$ cat config.mk
export PLATFORM = ihp-sg13g2
export DESIGN_NAME = acc_cmd_queue
export DESIGN_NICKNAME = d
export VERILOG_FILES = /design/src/rtl/acc_cmd_queue.sv
export SDC_FILE = /design/constraint.sdc
export NUM_CORES = 1
export LEC_CHECK = 0
export ABC_AREA = 1
export BUFFER_PORTS_ARGS = -buffer_cell sg13g2_buf_2
export CORE_ASPECT_RATIO = 1.75
export CORE_UTILIZATION = 50
export CTS_BUF_LIST = sg13g2_buf_8
export DETAILED_ROUTE_END_ITERATION = 7
export PLACE_DENSITY = 0.72
export SYNTH_ARGS = -nofsm -noshare
export SYNTH_HDL_FRONTEND = slang
export SYNTH_SLANG_ARGS = --single-unit
$ cat constraint.sdc
create_clock -name clk -period 2.4 [get_ports clk]
set_input_delay 0.48 -clock clk [delete_from_list [all_inputs] [get_ports clk]]
set_output_delay 0.48 -clock clk [all_outputs]
set_load 0.02 [all_outputs]
$ cat src/rtl/acc_cmd_queue.sv
// acc_cmd_queue: command queue and issue sequencer in front of the 8-bit
// accumulator ALU. It buffers host (op, operand, repeat) commands in a circular
// buffer and issues each command rpt+1 times, one issue per accepted cycle.
//
// Ports:
//   clk, rst_n        clock, synchronous active-low reset
//   flush             synchronous clear of queue and repeat counter
//   pause             suppresses issue while high; queue contents held
//   cmd_valid/ready   host command handshake; cmd_op, cmd_data, cmd_rpt payload
//   issue_valid/ready accumulator handshake; issue_op, issue_data, issue_last
//   level, busy       stored command count and level!=0
module acc_cmd_queue #(
    parameter int unsigned DEPTH = 4,
    parameter int unsigned CW    = $clog2(DEPTH + 1)
) (
    input  logic          clk,
    input  logic          rst_n,
    input  logic          flush,
    input  logic          pause,
    input  logic          cmd_valid,
    input  logic [1:0]    cmd_op,
    input  logic [7:0]    cmd_data,
    input  logic [1:0]    cmd_rpt,
    output logic          cmd_ready,
    output logic          issue_valid,
    output logic [1:0]    issue_op,
    output logic [7:0]    issue_data,
    output logic          issue_last,
    input  logic          issue_ready,
    output logic [CW-1:0] level,
    output logic          busy
);

    localparam int unsigned AW = $clog2(DEPTH);

    typedef enum logic [1:0] {
        ST_IDLE  = 2'd0,
        ST_ISSUE = 2'd1,
        ST_HOLD  = 2'd2
    } state_e;

    typedef struct packed {
        logic [1:0] op;
        logic [7:0] data;
        logic [1:0] rpt;
    } entry_t;

    state_e          state_q, state_d;
    entry_t          mem_q [DEPTH];
    entry_t          mem_d [DEPTH];
    logic [AW-1:0]   wr_ptr_q, wr_ptr_d;
    logic [AW-1:0]   rd_ptr_q, rd_ptr_d;
    logic [CW-1:0]   count_q, count_d;
    logic [1:0]      rcnt_q, rcnt_d;

    entry_t          head;
    logic            push;
    logic            issue_fire;
    logic            pop;

    // Handshake decode; reset and flush block both transfers in their cycle.
    assign head        = mem_q[rd_ptr_q];
    assign cmd_ready   = rst_n && !flush && (count_q != CW'(DEPTH));
    assign issue_valid = rst_n && !flush && (state_q == ST_ISSUE);
    assign issue_op    = head.op;
    assign issue_data  = head.data;
    assign issue_last  = (rcnt_q == head.rpt);
    assign level       = count_q;
    assign busy        = (count_q != '0);

    assign push       = cmd_valid && cmd_ready;
    assign issue_fire = issue_valid && issue_ready;
    assign pop        = issue_fire && issue_last;

    // Storage, pointers, count and repeat counter next-state.
    always_comb begin
        mem_d    = mem_q;
        wr_ptr_d = wr_ptr_q;
        rd_ptr_d = rd_ptr_q;
        count_d  = count_q;
        rcnt_d   = rcnt_q;

        if (push) begin
            mem_d[wr_ptr_q] = '{op: cmd_op, data: cmd_data, rpt: cmd_rpt};
            wr_ptr_d        = wr_ptr_q + AW'(1);
        end

        if (pop) begin
            rd_ptr_d = rd_ptr_q + AW'(1);
        end

        case ({push, pop})
            2'b10:   count_d = count_q + CW'(1);
            2'b01:   count_d = count_q - CW'(1);
            default: count_d = count_q;
        endcase

        if (issue_fire) begin
            rcnt_d = issue_last ? 2'd0 : rcnt_q + 2'd1;
        end

        if (flush) begin
            wr_ptr_d = '0;
            rd_ptr_d = '0;
            count_d  = '0;
            rcnt_d   = '0;
        end
    end

    // Issue FSM next-state; looks at count_d so a push is issued the next cycle.
    always_comb begin
        state_d = state_q;
        case (state_q)
            ST_IDLE: begin
                if (count_d != '0) begin
                    state_d = pause ? ST_HOLD : ST_ISSUE;
                end
            end
            ST_ISSUE: begin
                if (count_d == '0) begin
                    state_d = ST_IDLE;
                end else if (pause) begin
                    state_d = ST_HOLD;
                end
            end
            ST_HOLD: begin
                if (!pause) begin
                    state_d = ST_ISSUE;
                end
            end
            default: state_d = ST_IDLE;
        endcase

        if (flush) begin
            state_d = ST_IDLE;
        end
    end

    // State registers; reset also clears storage so idle outputs read zero.
    always_ff @(posedge clk) begin
        if (!rst_n) begin
            state_q  <= ST_IDLE;
            wr_ptr_q <= '0;
            rd_ptr_q <= '0;
            count_q  <= '0;
            rcnt_q   <= '0;
            for (int unsigned i = 0; i < DEPTH; i++) begin
                mem_q[i] <= '0;
            end
        end else begin
            state_q  <= state_d;
            wr_ptr_q <= wr_ptr_d;
            rd_ptr_q <= rd_ptr_d;
            count_q  <= count_d;
            rcnt_q   <= rcnt_d;
            for (int unsigned i = 0; i < DEPTH; i++) begin
                mem_q[i] <= mem_d[i];
            end
        end
    end

endmodule
==> results of run 1 <==
## flip-flops by register name, indices dropped and copies added (netlist names)
register and count:
mem_q 48, level 3, rcnt_q 2, rd_ptr_q 2, state_q 2, wr_ptr_q 2
## path summary, 6_finish.rpt
path                     from          to  slack, ns  depth (start not counted)
setup / recovery  rd_ptr_q[1]  state_q[1]       0.55                         15
hold / removal      mem_q[20]   mem_q[20]       0.33                          2
setup reg to reg  rd_ptr_q[1]  state_q[1]       0.55                         15
hold reg to reg     mem_q[20]   mem_q[20]       0.33                          2
## area by class of cell
cell class              instances  share of cell area, %
repair buffers                 63                  8.000
inverters                      30                  2.657
multi-input cells             230                  31.58
clock inverters                 5                 0.4196
clock buffers                  17                  6.182
tie cells                      59                  6.601
flip-flops and latches         59                  44.56
## cells in the final DEF, fill, tap and decap left out
cell type  count
nor3_1         9
nor2_2         6
nand3_1       15
a22oi_1       10
nor2_1        10
inv_2          2
a21oi_1       70
buf_8         17
nor3_2         2
dfrbpq_1      59
nor2b_1        2
tiehi         59
nand2_1       48
buf_2         34
nor4_1         1
nand2_2        2
and2_2         1
xnor2_1        2
inv_4          1
inv_1         32
buf_1         29
nand2b_1       1
o21ai_1       48
and2_1         1
nand4_1        1
and3_1         1
## logic make-up (layout without fill, tap and decap cells)
group	Yosys count	count (layout)	synth area share, %
other	1	59	0.1368
buffers and inverters	51	115	6.804
xor gates and xnor gates	2	2	0.5470
and+or+nand+nor	100	100	15.83
DFF	59	59	54.47
AOI/OAI and AO/OA	128	128	22.22
## worst max-delay path: stages (launching register included)
cell and delay (ns):
dfrbpq_1 0.23, inv_1 0.11, buf_1 0.18, nand3_1 0.18
nand2_1 0.09, nand2_1 0.06, nand2_1 0.05, nand3_1 0.27
nand2_1 0.11, nand2_1 0.07, nand2_1 0.04, nor2b_1 0.12
nor2b_1 0.05, nand2_1 0.05, nor2_2 0.04, nor3_1 0.08
## report_power, final
part	switching (W)	internal (W)	total [W]
logic	0.0000560	0.0000266	0.0000827
clock network	0.000282	0.000520	0.000802
registers	0.00000442	0.00135	0.00135
total	0.000343	0.00189	0.00224
## metrics by stage
step           cells  total power [W]  instance area [sq um]
2_1_floorplan    399         0.001415                   5728
3_3_place_gp     441         0.001444                   6058
3_5_place_dp     441         0.001444                   6058
4_1_cts          463         0.002248                   6486
5_1_grt          463         0.002306                   6486
6_report         463         0.002236                   6486
## metal layers
| metal | vias up | track usage (%) | part of all wire [%] |
|---|---|---|---|
| Metal4 | 0 | 0.3450 | 4.0 |
| Metal2 | 1143 | 20.31 | 57 |
| Metal5 | - | 0 | 0 |
| Metal3 | 65 | 10.51 | 39 |
| Metal1 | 1385 | - | - |
==> impl_metrics.csv, run 1 <==
group,metric,value,unit
route,drc,0,
sta,worst_slack,0.5481,ns
sta,period_share,77.16,%
sta,min_period,1.852,ns
sta,finalHoldViolations,0,
finish,n_antenna_cell,0,
route,metal4_length,380,um
setup_path,endpoint_kind,"flop",
cts,max-clock-path-buffers,2,
synthesis,synthDominantCellAreaShare,54.47,%
setup_path,arrival,1.94,ns
setup_path,start_kind,"flop",
synthesis,ys_top_cells_by_count,"a21oi_1 (70), dfrbpq_1 (59), nand2_1 (48), o21ai_1 (48), inv_1 (27)",
floorplanning,die_w,112.9,um
synthesis,ys_types,26,
grt,grt_pass1_wl,15670,um
finish,synthToLayoutAreaGrowth,22.22,%
hold_path,min-delay-path-class,"flop to flop",
finish,regArea,2890,sq um
cts,cts_root_buffer,"buf_8",
sta,fin_skew,0.006178,ns
synthesis,yosysMostFrequentCell,"a21oi_1",
floorplanning,ios,35,
floorplanning,die_area,19340,sq um
cts,cts_setup_buffers,0,
setup_path,required,2.49,ns
route,metal2Wirelength,5459,um
sta,slew_viol_final,0,
pwr,vdd_drop_max,0.003571,V
floorplanning,coreArea,10220,sq um
pwr,p_per_area,344.8,nW/um^2
grt,antenna_found_initial,0,
grt,grt-ovfl-total,0,
placed_design,portBuffers,34,
sta,whs,0.3328,ns
floorplanning,tap_cells,0,
route,wl,9605,um
cts,ctsHoldBuffers,0,
cts,cts_tree,"done",
finish,nets,478,
floorplanning,row_count,35,
sta,grt_setup_unrepaired,"no",
placed_design,dp_hpwl,7388,um
setup_path,critPathMaxFanout,7,
synthesis,yosys-top-cells-area,"dfrbpq_1 (54%), a21oi_1 (12%), o21ai_1 (8.2%), nand2_1 (6.6%), inv_1 (2.8%)",
synthesis,yosysSeqAreaShare,54.47,%
route,detail-route-antenna-nets,0,
route,vias_per_cell,5.600,
status,violations,"max-fanout violations",
cts,h-tree-depth,4,
finish,fillers,549,
synthesis,avgSynthCellArea,15.56,sq um
sta,drv_fanout,1,
synthesis,netlist_instances,341,
route,first_pass_iters,4,
cts,cts_buffers,17,
finish,fin_util,63.44,%
setup_path,criticalPathCategory,"flop to flop",
placed_design,dpl_worst_slack,0.4370,ns
route,wl_per_cell,20.75,um
sta,final.setup.tns,0,ns
cts,cts-resized-gates,0,
synthesis,synth_top_flop_cell,"dfrbpq_1",
sta,timing.fmax,540.0,MHz
finish,multiInputGateArea,2048,sq um
placed_design,gp_congestion,0.4619,
cts,cts.sinks,59,
cts,path_clk_slew,0.03,ns
route,via_count,2593,
status,status,"complete, but fails checks",
finish,drive_above_1_share,14.04,%
synthesis,yosysWarnings,1,
synthesis,synth-seq-cells,59,
floorplanning,die_h,171.3,um
grt,grt_pass1_vias,2654,
synthesis,yosysTopAreaCell,"dfrbpq_1",
sta,worst_pin_slew,0.3158,ns
cts,clk_latency,0.23,ns
sta,slew_headroom,87.40,%
grt,grt_use_total,7.498,%
pwr,leakage,262.8,nW
flow_run,cap_violations,0,
route,wl_metal3,3765,um
grt,grt_max_degree,17,
synthesis,synth.cell_area,5307,sq um
route,drt_iter0_drc,151,
floorplanning,start_util,51.91,%
sta,setup_violations,0,
No activity file was read; power rests on OpenSTA's default activity.
==> run 2, diff against run 1 <==
clock period = 1.74 ns   (was 2.4 ns; I/O delays follow)
==> run 2 against run 1 <==
Net effect:
- the run still ends with max-fanout violations unresolved
- global-route usage barely moved
- final cell count up 0.86%
- worst hold slack got worse by 0.031 ns
- largest power group unchanged
==> impl_metrics.csv, run 2 (synthesis gave the netlist of run 1 again) <==
group,metric,value,unit
cts,ctsHoldBuffers,0,
setup_path,crit_path_frequent_cell,"nand2_1",
route,drc,0,
finish,drive_above_1_share,16.27,%
finish,fin_util,64.40,%
floorplanning,ios,35,
finish,multiInputGateArea,2048,sq um
setup_path,r2r_end,"state_q[0]",
setup_path,required,1.82,ns
finish,regArea,2892,sq um
cts,cts_buffers,17,
flow_run,cap_violations,0,
sta,period_share,89.44,%
status,violations,"max-fanout violations",
hold_path,hold_start,"pause",
floorplanning,tap_cells,0,
finish,nets,482,
setup_path,path_cells,"inv_1, nand3_1, nand2_1, nand2_1, nand2_1, nand3_1, buf_4, nand2_1, nand2_1, nand2_1, nor2b_1, nor2b_1, nand2_1, nor2_2, nor3_1",
sta,slew_headroom,85.69,%
setup_path,path_buf_inv,2,
floorplanning,start_util,51.91,%
route,drt_iter0_drc,161,
pwr,vdd_drop_max,0.006648,V
grt,grt_use_total,7.536,%
cts,path_clk_slew,0.03,ns
placed_design,portBuffers,34,
cts,cts.sinks,59,
cts,max-clock-path-buffers,2,
finish,n_antenna_cell,0,
cts,cts_tree,"done",
hold_path,min-delay-path-class,"primary input to flop",
route,wl_per_cell,20.59,um
setup_path,regToRegSetupSlack,0.18,ns
setup_path,cp_top_family,"simple AND/OR/NAND/NOR gates",
finish,synthToLayoutAreaGrowth,24.07,%
grt,grt_pass1_wl,15900,um
finish,mostFrequentLayoutCells,"a21oi_1 (70), tiehi (59), dfrbpq_1 (58)",
floorplanning,die_area,19340,sq um
setup_path,critPathMaxFanout,7,
sta,finalHoldViolations,0,
route,wl,9616,um
setup_path,r2r-start,"rd_ptr_q[1]",
route,first_pass_iters,4,
hold_path,hold_end,"state_q[1]",
sta,slew_viol_final,0,
sta,worst_pin_slew,0.3588,ns
grt,grt_pass1_vias,2624,
sta,whs,0.3023,ns
grt,grt_max_degree,17,
sta,drv_fanout,1,
grt,grt-ovfl-total,0,
route,via_count,2592,
route,detail-route-antenna-nets,0,
floorplanning,coreArea,10220,sq um
setup_path,start_kind,"flop",
floorplanning,row_count,35,
cts,clk_latency,0.22,ns
cts,h-tree-depth,4,
placed_design,gp_congestion,0.4617,
cts,cts_root_buffer,"buf_8",
setup_path,arrival,1.64,ns
hold_path,worstHoldPathCells,3,
sta,timing.fmax,642.6,MHz
finish,final_common_cell,"a21oi_1",
setup_path,slowest_delay,0.24,ns
setup_path,criticalPathCategory,"flop to flop",
finish,largest_reg_flops,48,
route,vias_per_cell,5.550,
setup_path,endpoint_kind,"flop",
placed_design,dp_hpwl,7306,um
finish,fillers,565,
sta,setup_violations,0,
setup_path,critPathSlowestCell,"dfrbpq_1",
pwr,leakage,255.7,nW
sta,min_period,1.556,ns
grt,antenna_found_initial,0,
setup_path,rr_worst_depth,15,
pwr,p_per_area,468.2,nW/um^2
floorplanning,die_w,112.9,um
status,status,"complete, but fails checks",
finish,regMostFlops,"mem_q",
floorplanning,die_h,171.3,um
sta,fin_skew,0.004479,ns
[run 2: worst max path at each step]
stage | start | end | slack [ns] | cells past startpoint
6_report | rd_ptr_q[1] | state_q[0] | 0.18 | 15
5_1_grt | rd_ptr_q[1] | state_q[0] | -0.02 | 15
4_1_cts | rd_ptr_q[0] | state_q[0] | 0.12 | 14
3_5_place_dp | rst_n | state_q[0] | 0.03 | 13
3_3_place_gp | rst_n | state_q[1] | 0.11 | 13
2_1_floorplan | rst_n | state_q[1] | 0.13 | 14
[run 2: where the power goes]
| group | total [W] | internal [W] | switching [W] |
|---|---|---|---|
| clock network | 0.00110 | 0.000716 | 0.000382 |
| logic | 0.000119 | 0.0000406 | 0.0000784 |
| registers | 0.00186 | 0.00186 | 0.00000601 |
| total | 0.00308 | 0.00262 | 0.000467 |
[run 2: layer usage]
layer | global-route usage [%] | part of all wire (%) | routed length (um) | vias to the layer above
Metal1 | - | - | - | 1397
Metal2 | 20.87 | 59 | 5709 | 1138
Metal3 | 10.47 | 38 | 3612 | 57
Metal4 | 0 | 3.1 | 294 | 0
Metal5 | 0 | 0 | 0 | -
[run 2: per-stage QoR]
step	TNS, ns	std cells	area (sq um)	setup WS, ns	total power, W
CTS	0	465	6561	0.1185	0.003104
global placement	0	443	6133	0.1139	0.001996
detailed placement	0	443	6133	0.02971	0.001998
floorplan	0	399	5728	0.1323	0.001952
finish	0	467	6584	0.1837	0.003083
global route	-0.02467	467	6584	-0.02467	0.003184
[run 2: final cells by class]
type | instances | share of cell area [%]
clock buffers | 17 | 6.090
clock inverters | 5 | 0.4133
inverters | 30 | 2.618
multi-input cells | 230 | 31.11
flip-flops and latches | 59 | 43.92
tie cells | 59 | 6.503
repair buffers | 67 | 9.341
[run 2: worst register-to-register path: stages (launching register included)]
cell and delay (ns):
dfrbpq_1 0.24, inv_1 0.16, nand3_1 0.16, nand2_1 0.08, nand2_1 0.05, nand2_1 0.04
nand3_1 0.10, buf_4 0.11, nand2_1 0.05, nand2_1 0.06, nand2_1 0.04, nor2b_1 0.13
nor2b_1 0.05, nand2_1 0.04, nor2_2 0.04, nor3_1 0.09
[run 2: repair_timing]
| item | CTS | global route |
|---|---|---|
| setup buffers | 0 | 2 |
| endpoints found under the setup margin | 0 | 2 |
| gates resized for setup | 0 | 1 |
==> run 3, diff against run 2 <==
CORE_UTILIZATION = 45   (was 50)
PLACE_DENSITY = 0.66   (was 0.72)
==> run 3 against run 2 <==
Net effect:
- worst setup slack worse by 0.044 ns
- global-route usage down 0.34 points
- highest routed layer unchanged
- largest cell class unchanged
- combinational power is essentially flat
- cell area fell by 0.55%
- the run still ends with max-fanout violations unresolved
- first-iteration DRC count shrank 9.3%
- worst hold slack got worse by 0.0033 ns
==> impl_metrics.csv, run 3 (synthesis gave the netlist of run 1 again) <==
group,metric,value,unit
finish,fin_util,57.38,%
placed_design,portBuffers,34,
floorplanning,die_w,117.1,um
sta,worst_slack,0.1396,ns
cts,h-tree-depth,4,
setup_path,critPathSlowestCell,"dfrbpq_2",
cts,ctsHoldBuffers,0,
route,wl,10160,um
sta,finalHoldViolations,0,
setup_path,r2r-start,"rd_ptr_q[0]",
setup_path,rr_worst_depth,15,
pwr,vdd_drop_max,0.003958,V
pwr,p_per_area,472.6,nW/um^2
floorplanning,coreArea,11410,sq um
setup_path,cp_top_family,"buffers and inverters",
sta,setup_violations,0,
setup_path,path_cells,"inv_2, buf_1, buf_1, nand2_1, a22oi_1, buf_2",
finish,nets,485,
sta,timing.fmax,624.8,MHz
grt,grt_max_degree,17,
floorplanning,ios,35,
pwr,power,0.003095,W
hold_path,hold_start,"rst_n",
finish,fillers,661,
route,drt_iter0_drc,146,
hold_path,worstHoldPathCells,3,
sta,worst_pin_slew,0.2900,ns
finish,regMostFlops,"mem_q",
setup_path,path_buf_inv,4,
placed_design,dpl_worst_slack,0.06706,ns
cts,clk_latency,0.22,ns
sta,final.setup.tns,0,ns
sta,fin_skew,0.004045,ns
floorplanning,die_area,20920,sq um
cts,cts_root_buffer,"buf_8",
hold_path,min-delay-path-class,"primary input to flop",
grt,antenna_found_initial,0,
status,status,"complete, but fails checks",
cts,path_clk_slew,0.02,ns
setup_path,endpoint_kind,"primary output",
setup_path,arrival,1.25,ns
sta,min_period,1.600,ns
cts,max-clock-path-buffers,2,
setup_path,crit_path_frequent_cell,"buf_1",
finish,largest_reg_flops,48,
route,first_pass_iters,4,
route,detail-route-antenna-nets,0,
finish,mostFrequentLayoutCells,"a21oi_1 (70), tiehi (59), dfrbpq_1 (58)",
setup_path,regToRegSetupSlack,0.18,ns
hold_path,hold_end,"level[1]",
cts,cts_tree,"done",
placed_design,gp_congestion,0.4727,
setup_path,required,1.39,ns
status,violations,"max-fanout violations",
route,wl_per_cell,21.62,um
sta,slew_viol_final,0,
setup_path,start_kind,"flop",
grt,grt_pass1_vias,2588,
cts,cts.sinks,59,
route,drc,0,
sta,drv_fanout,1,
floorplanning,start_util,46.50,%
sta,grt_setup_unrepaired,"no",
sta,slew_headroom,88.44,%
floorplanning,tap_cells,0,
finish,synthToLayoutAreaGrowth,23.38,%
floorplanning,die_h,178.7,um
finish,drive_above_1_share,14.47,%
cts,cts_buffers,17,
route,vias_per_cell,5.564,
finish,final_common_cell,"a21oi_1",
placed_design,dp_hpwl,7856,um
pwr,leakage,326.8,nW
sta,whs,0.2989,ns
setup_path,criticalPathCategory,"flop to primary output",
sta,period_share,91.98,%
grt,grt_pass1_wl,16280,um
setup_path,slowest_delay,0.22,ns
finish,n_antenna_cell,0,
flow_run,cap_violations,0,
floorplanning,row_count,37,
setup_path,critPathMaxFanout,8,
grt,grt-ovfl-total,0,
setup_path,r2r_end,"state_q[0]",
route,via_count,2615,
grt,grt_use_total,7.197,%
[run 3: changes by cell type in the layout (fill, tap and decap cells not counted)]
cell	previous run	this run
buf_8	20	17
buf_2	40	35
buf_1	23	34
[run 3: report_power, final]
group	switching (W)	total, W	internal (W)
Clock	0.000395	0.00111	0.000717
Sequential	0.00000619	0.00186	0.00186
Combinational	0.0000807	0.000119	0.0000379
Total	0.000482	0.00309	0.00261
[run 3: area by class of cell]
class	instances	area, sq um	area share [%]
timing repair buffer	70	578.8	8.839
clock buffer	17	401.0	6.124
multi-input combinational	230	2048	31.28
inverter	30	172.4	2.632
clock inverter	5	27.22	0.4156
tie	59	428.2	6.539
sequential	59	2892	44.17
[run 3: per-layer routing]
layer / vias to the layer above / global-route usage, % / routed length [um]
Metal1: 1404 / - / -
Metal2: 1134 / 20.14 / 5903
Metal3: 77 / 9.758 / 3839
Metal4: 0 / 0.4409 / 417
Metal5: - / 0 / 0
[run 3: worst max-delay path by stage]
stage           startpoint             to  slack, ns  depth (start not counted)
2_1_floorplan        rst_n     state_q[1]       0.13                         14
3_3_place_gp         rst_n     state_q[1]       0.15                         14
3_5_place_dp         rst_n     state_q[0]       0.07                         13
4_1_cts        rd_ptr_q[0]  issue_data[1]       0.05                          6
5_1_grt        rd_ptr_q[1]     state_q[0]      0.001                         14
6_report       rd_ptr_q[0]  issue_data[1]       0.14                          6
[run 3: stage by stage]
step                      instance area, sq um  cells
after floorplan                           5728    399
after global placement                    6104    447
after detailed placement                  6104    447
after CTS                                 6532    469
after global routing                      6548    470
final                                     6548    470
[run 3: repair_timing]
item                       4_1_cts  5_1_grt
gates resized for setup          0        1
setup buffers                    0        1
setup endpoints to repair        0        6
[run 3: worst register-to-register path, stage by stage (launching register included)]
cell      delay, ns
dfrbpq_2       0.22
buf_1          0.14
nand2_1        0.06
nand3_1        0.10
nand2_1        0.07
nand2_1        0.05
nand2_1        0.05
nand3_1        0.11
buf_4          0.11
nor2_2         0.06
nand2_1        0.08
nand3_1        0.05
nand3_1        0.12
nand2_1        0.08
nor2_2         0.04
nor3_1         0.08
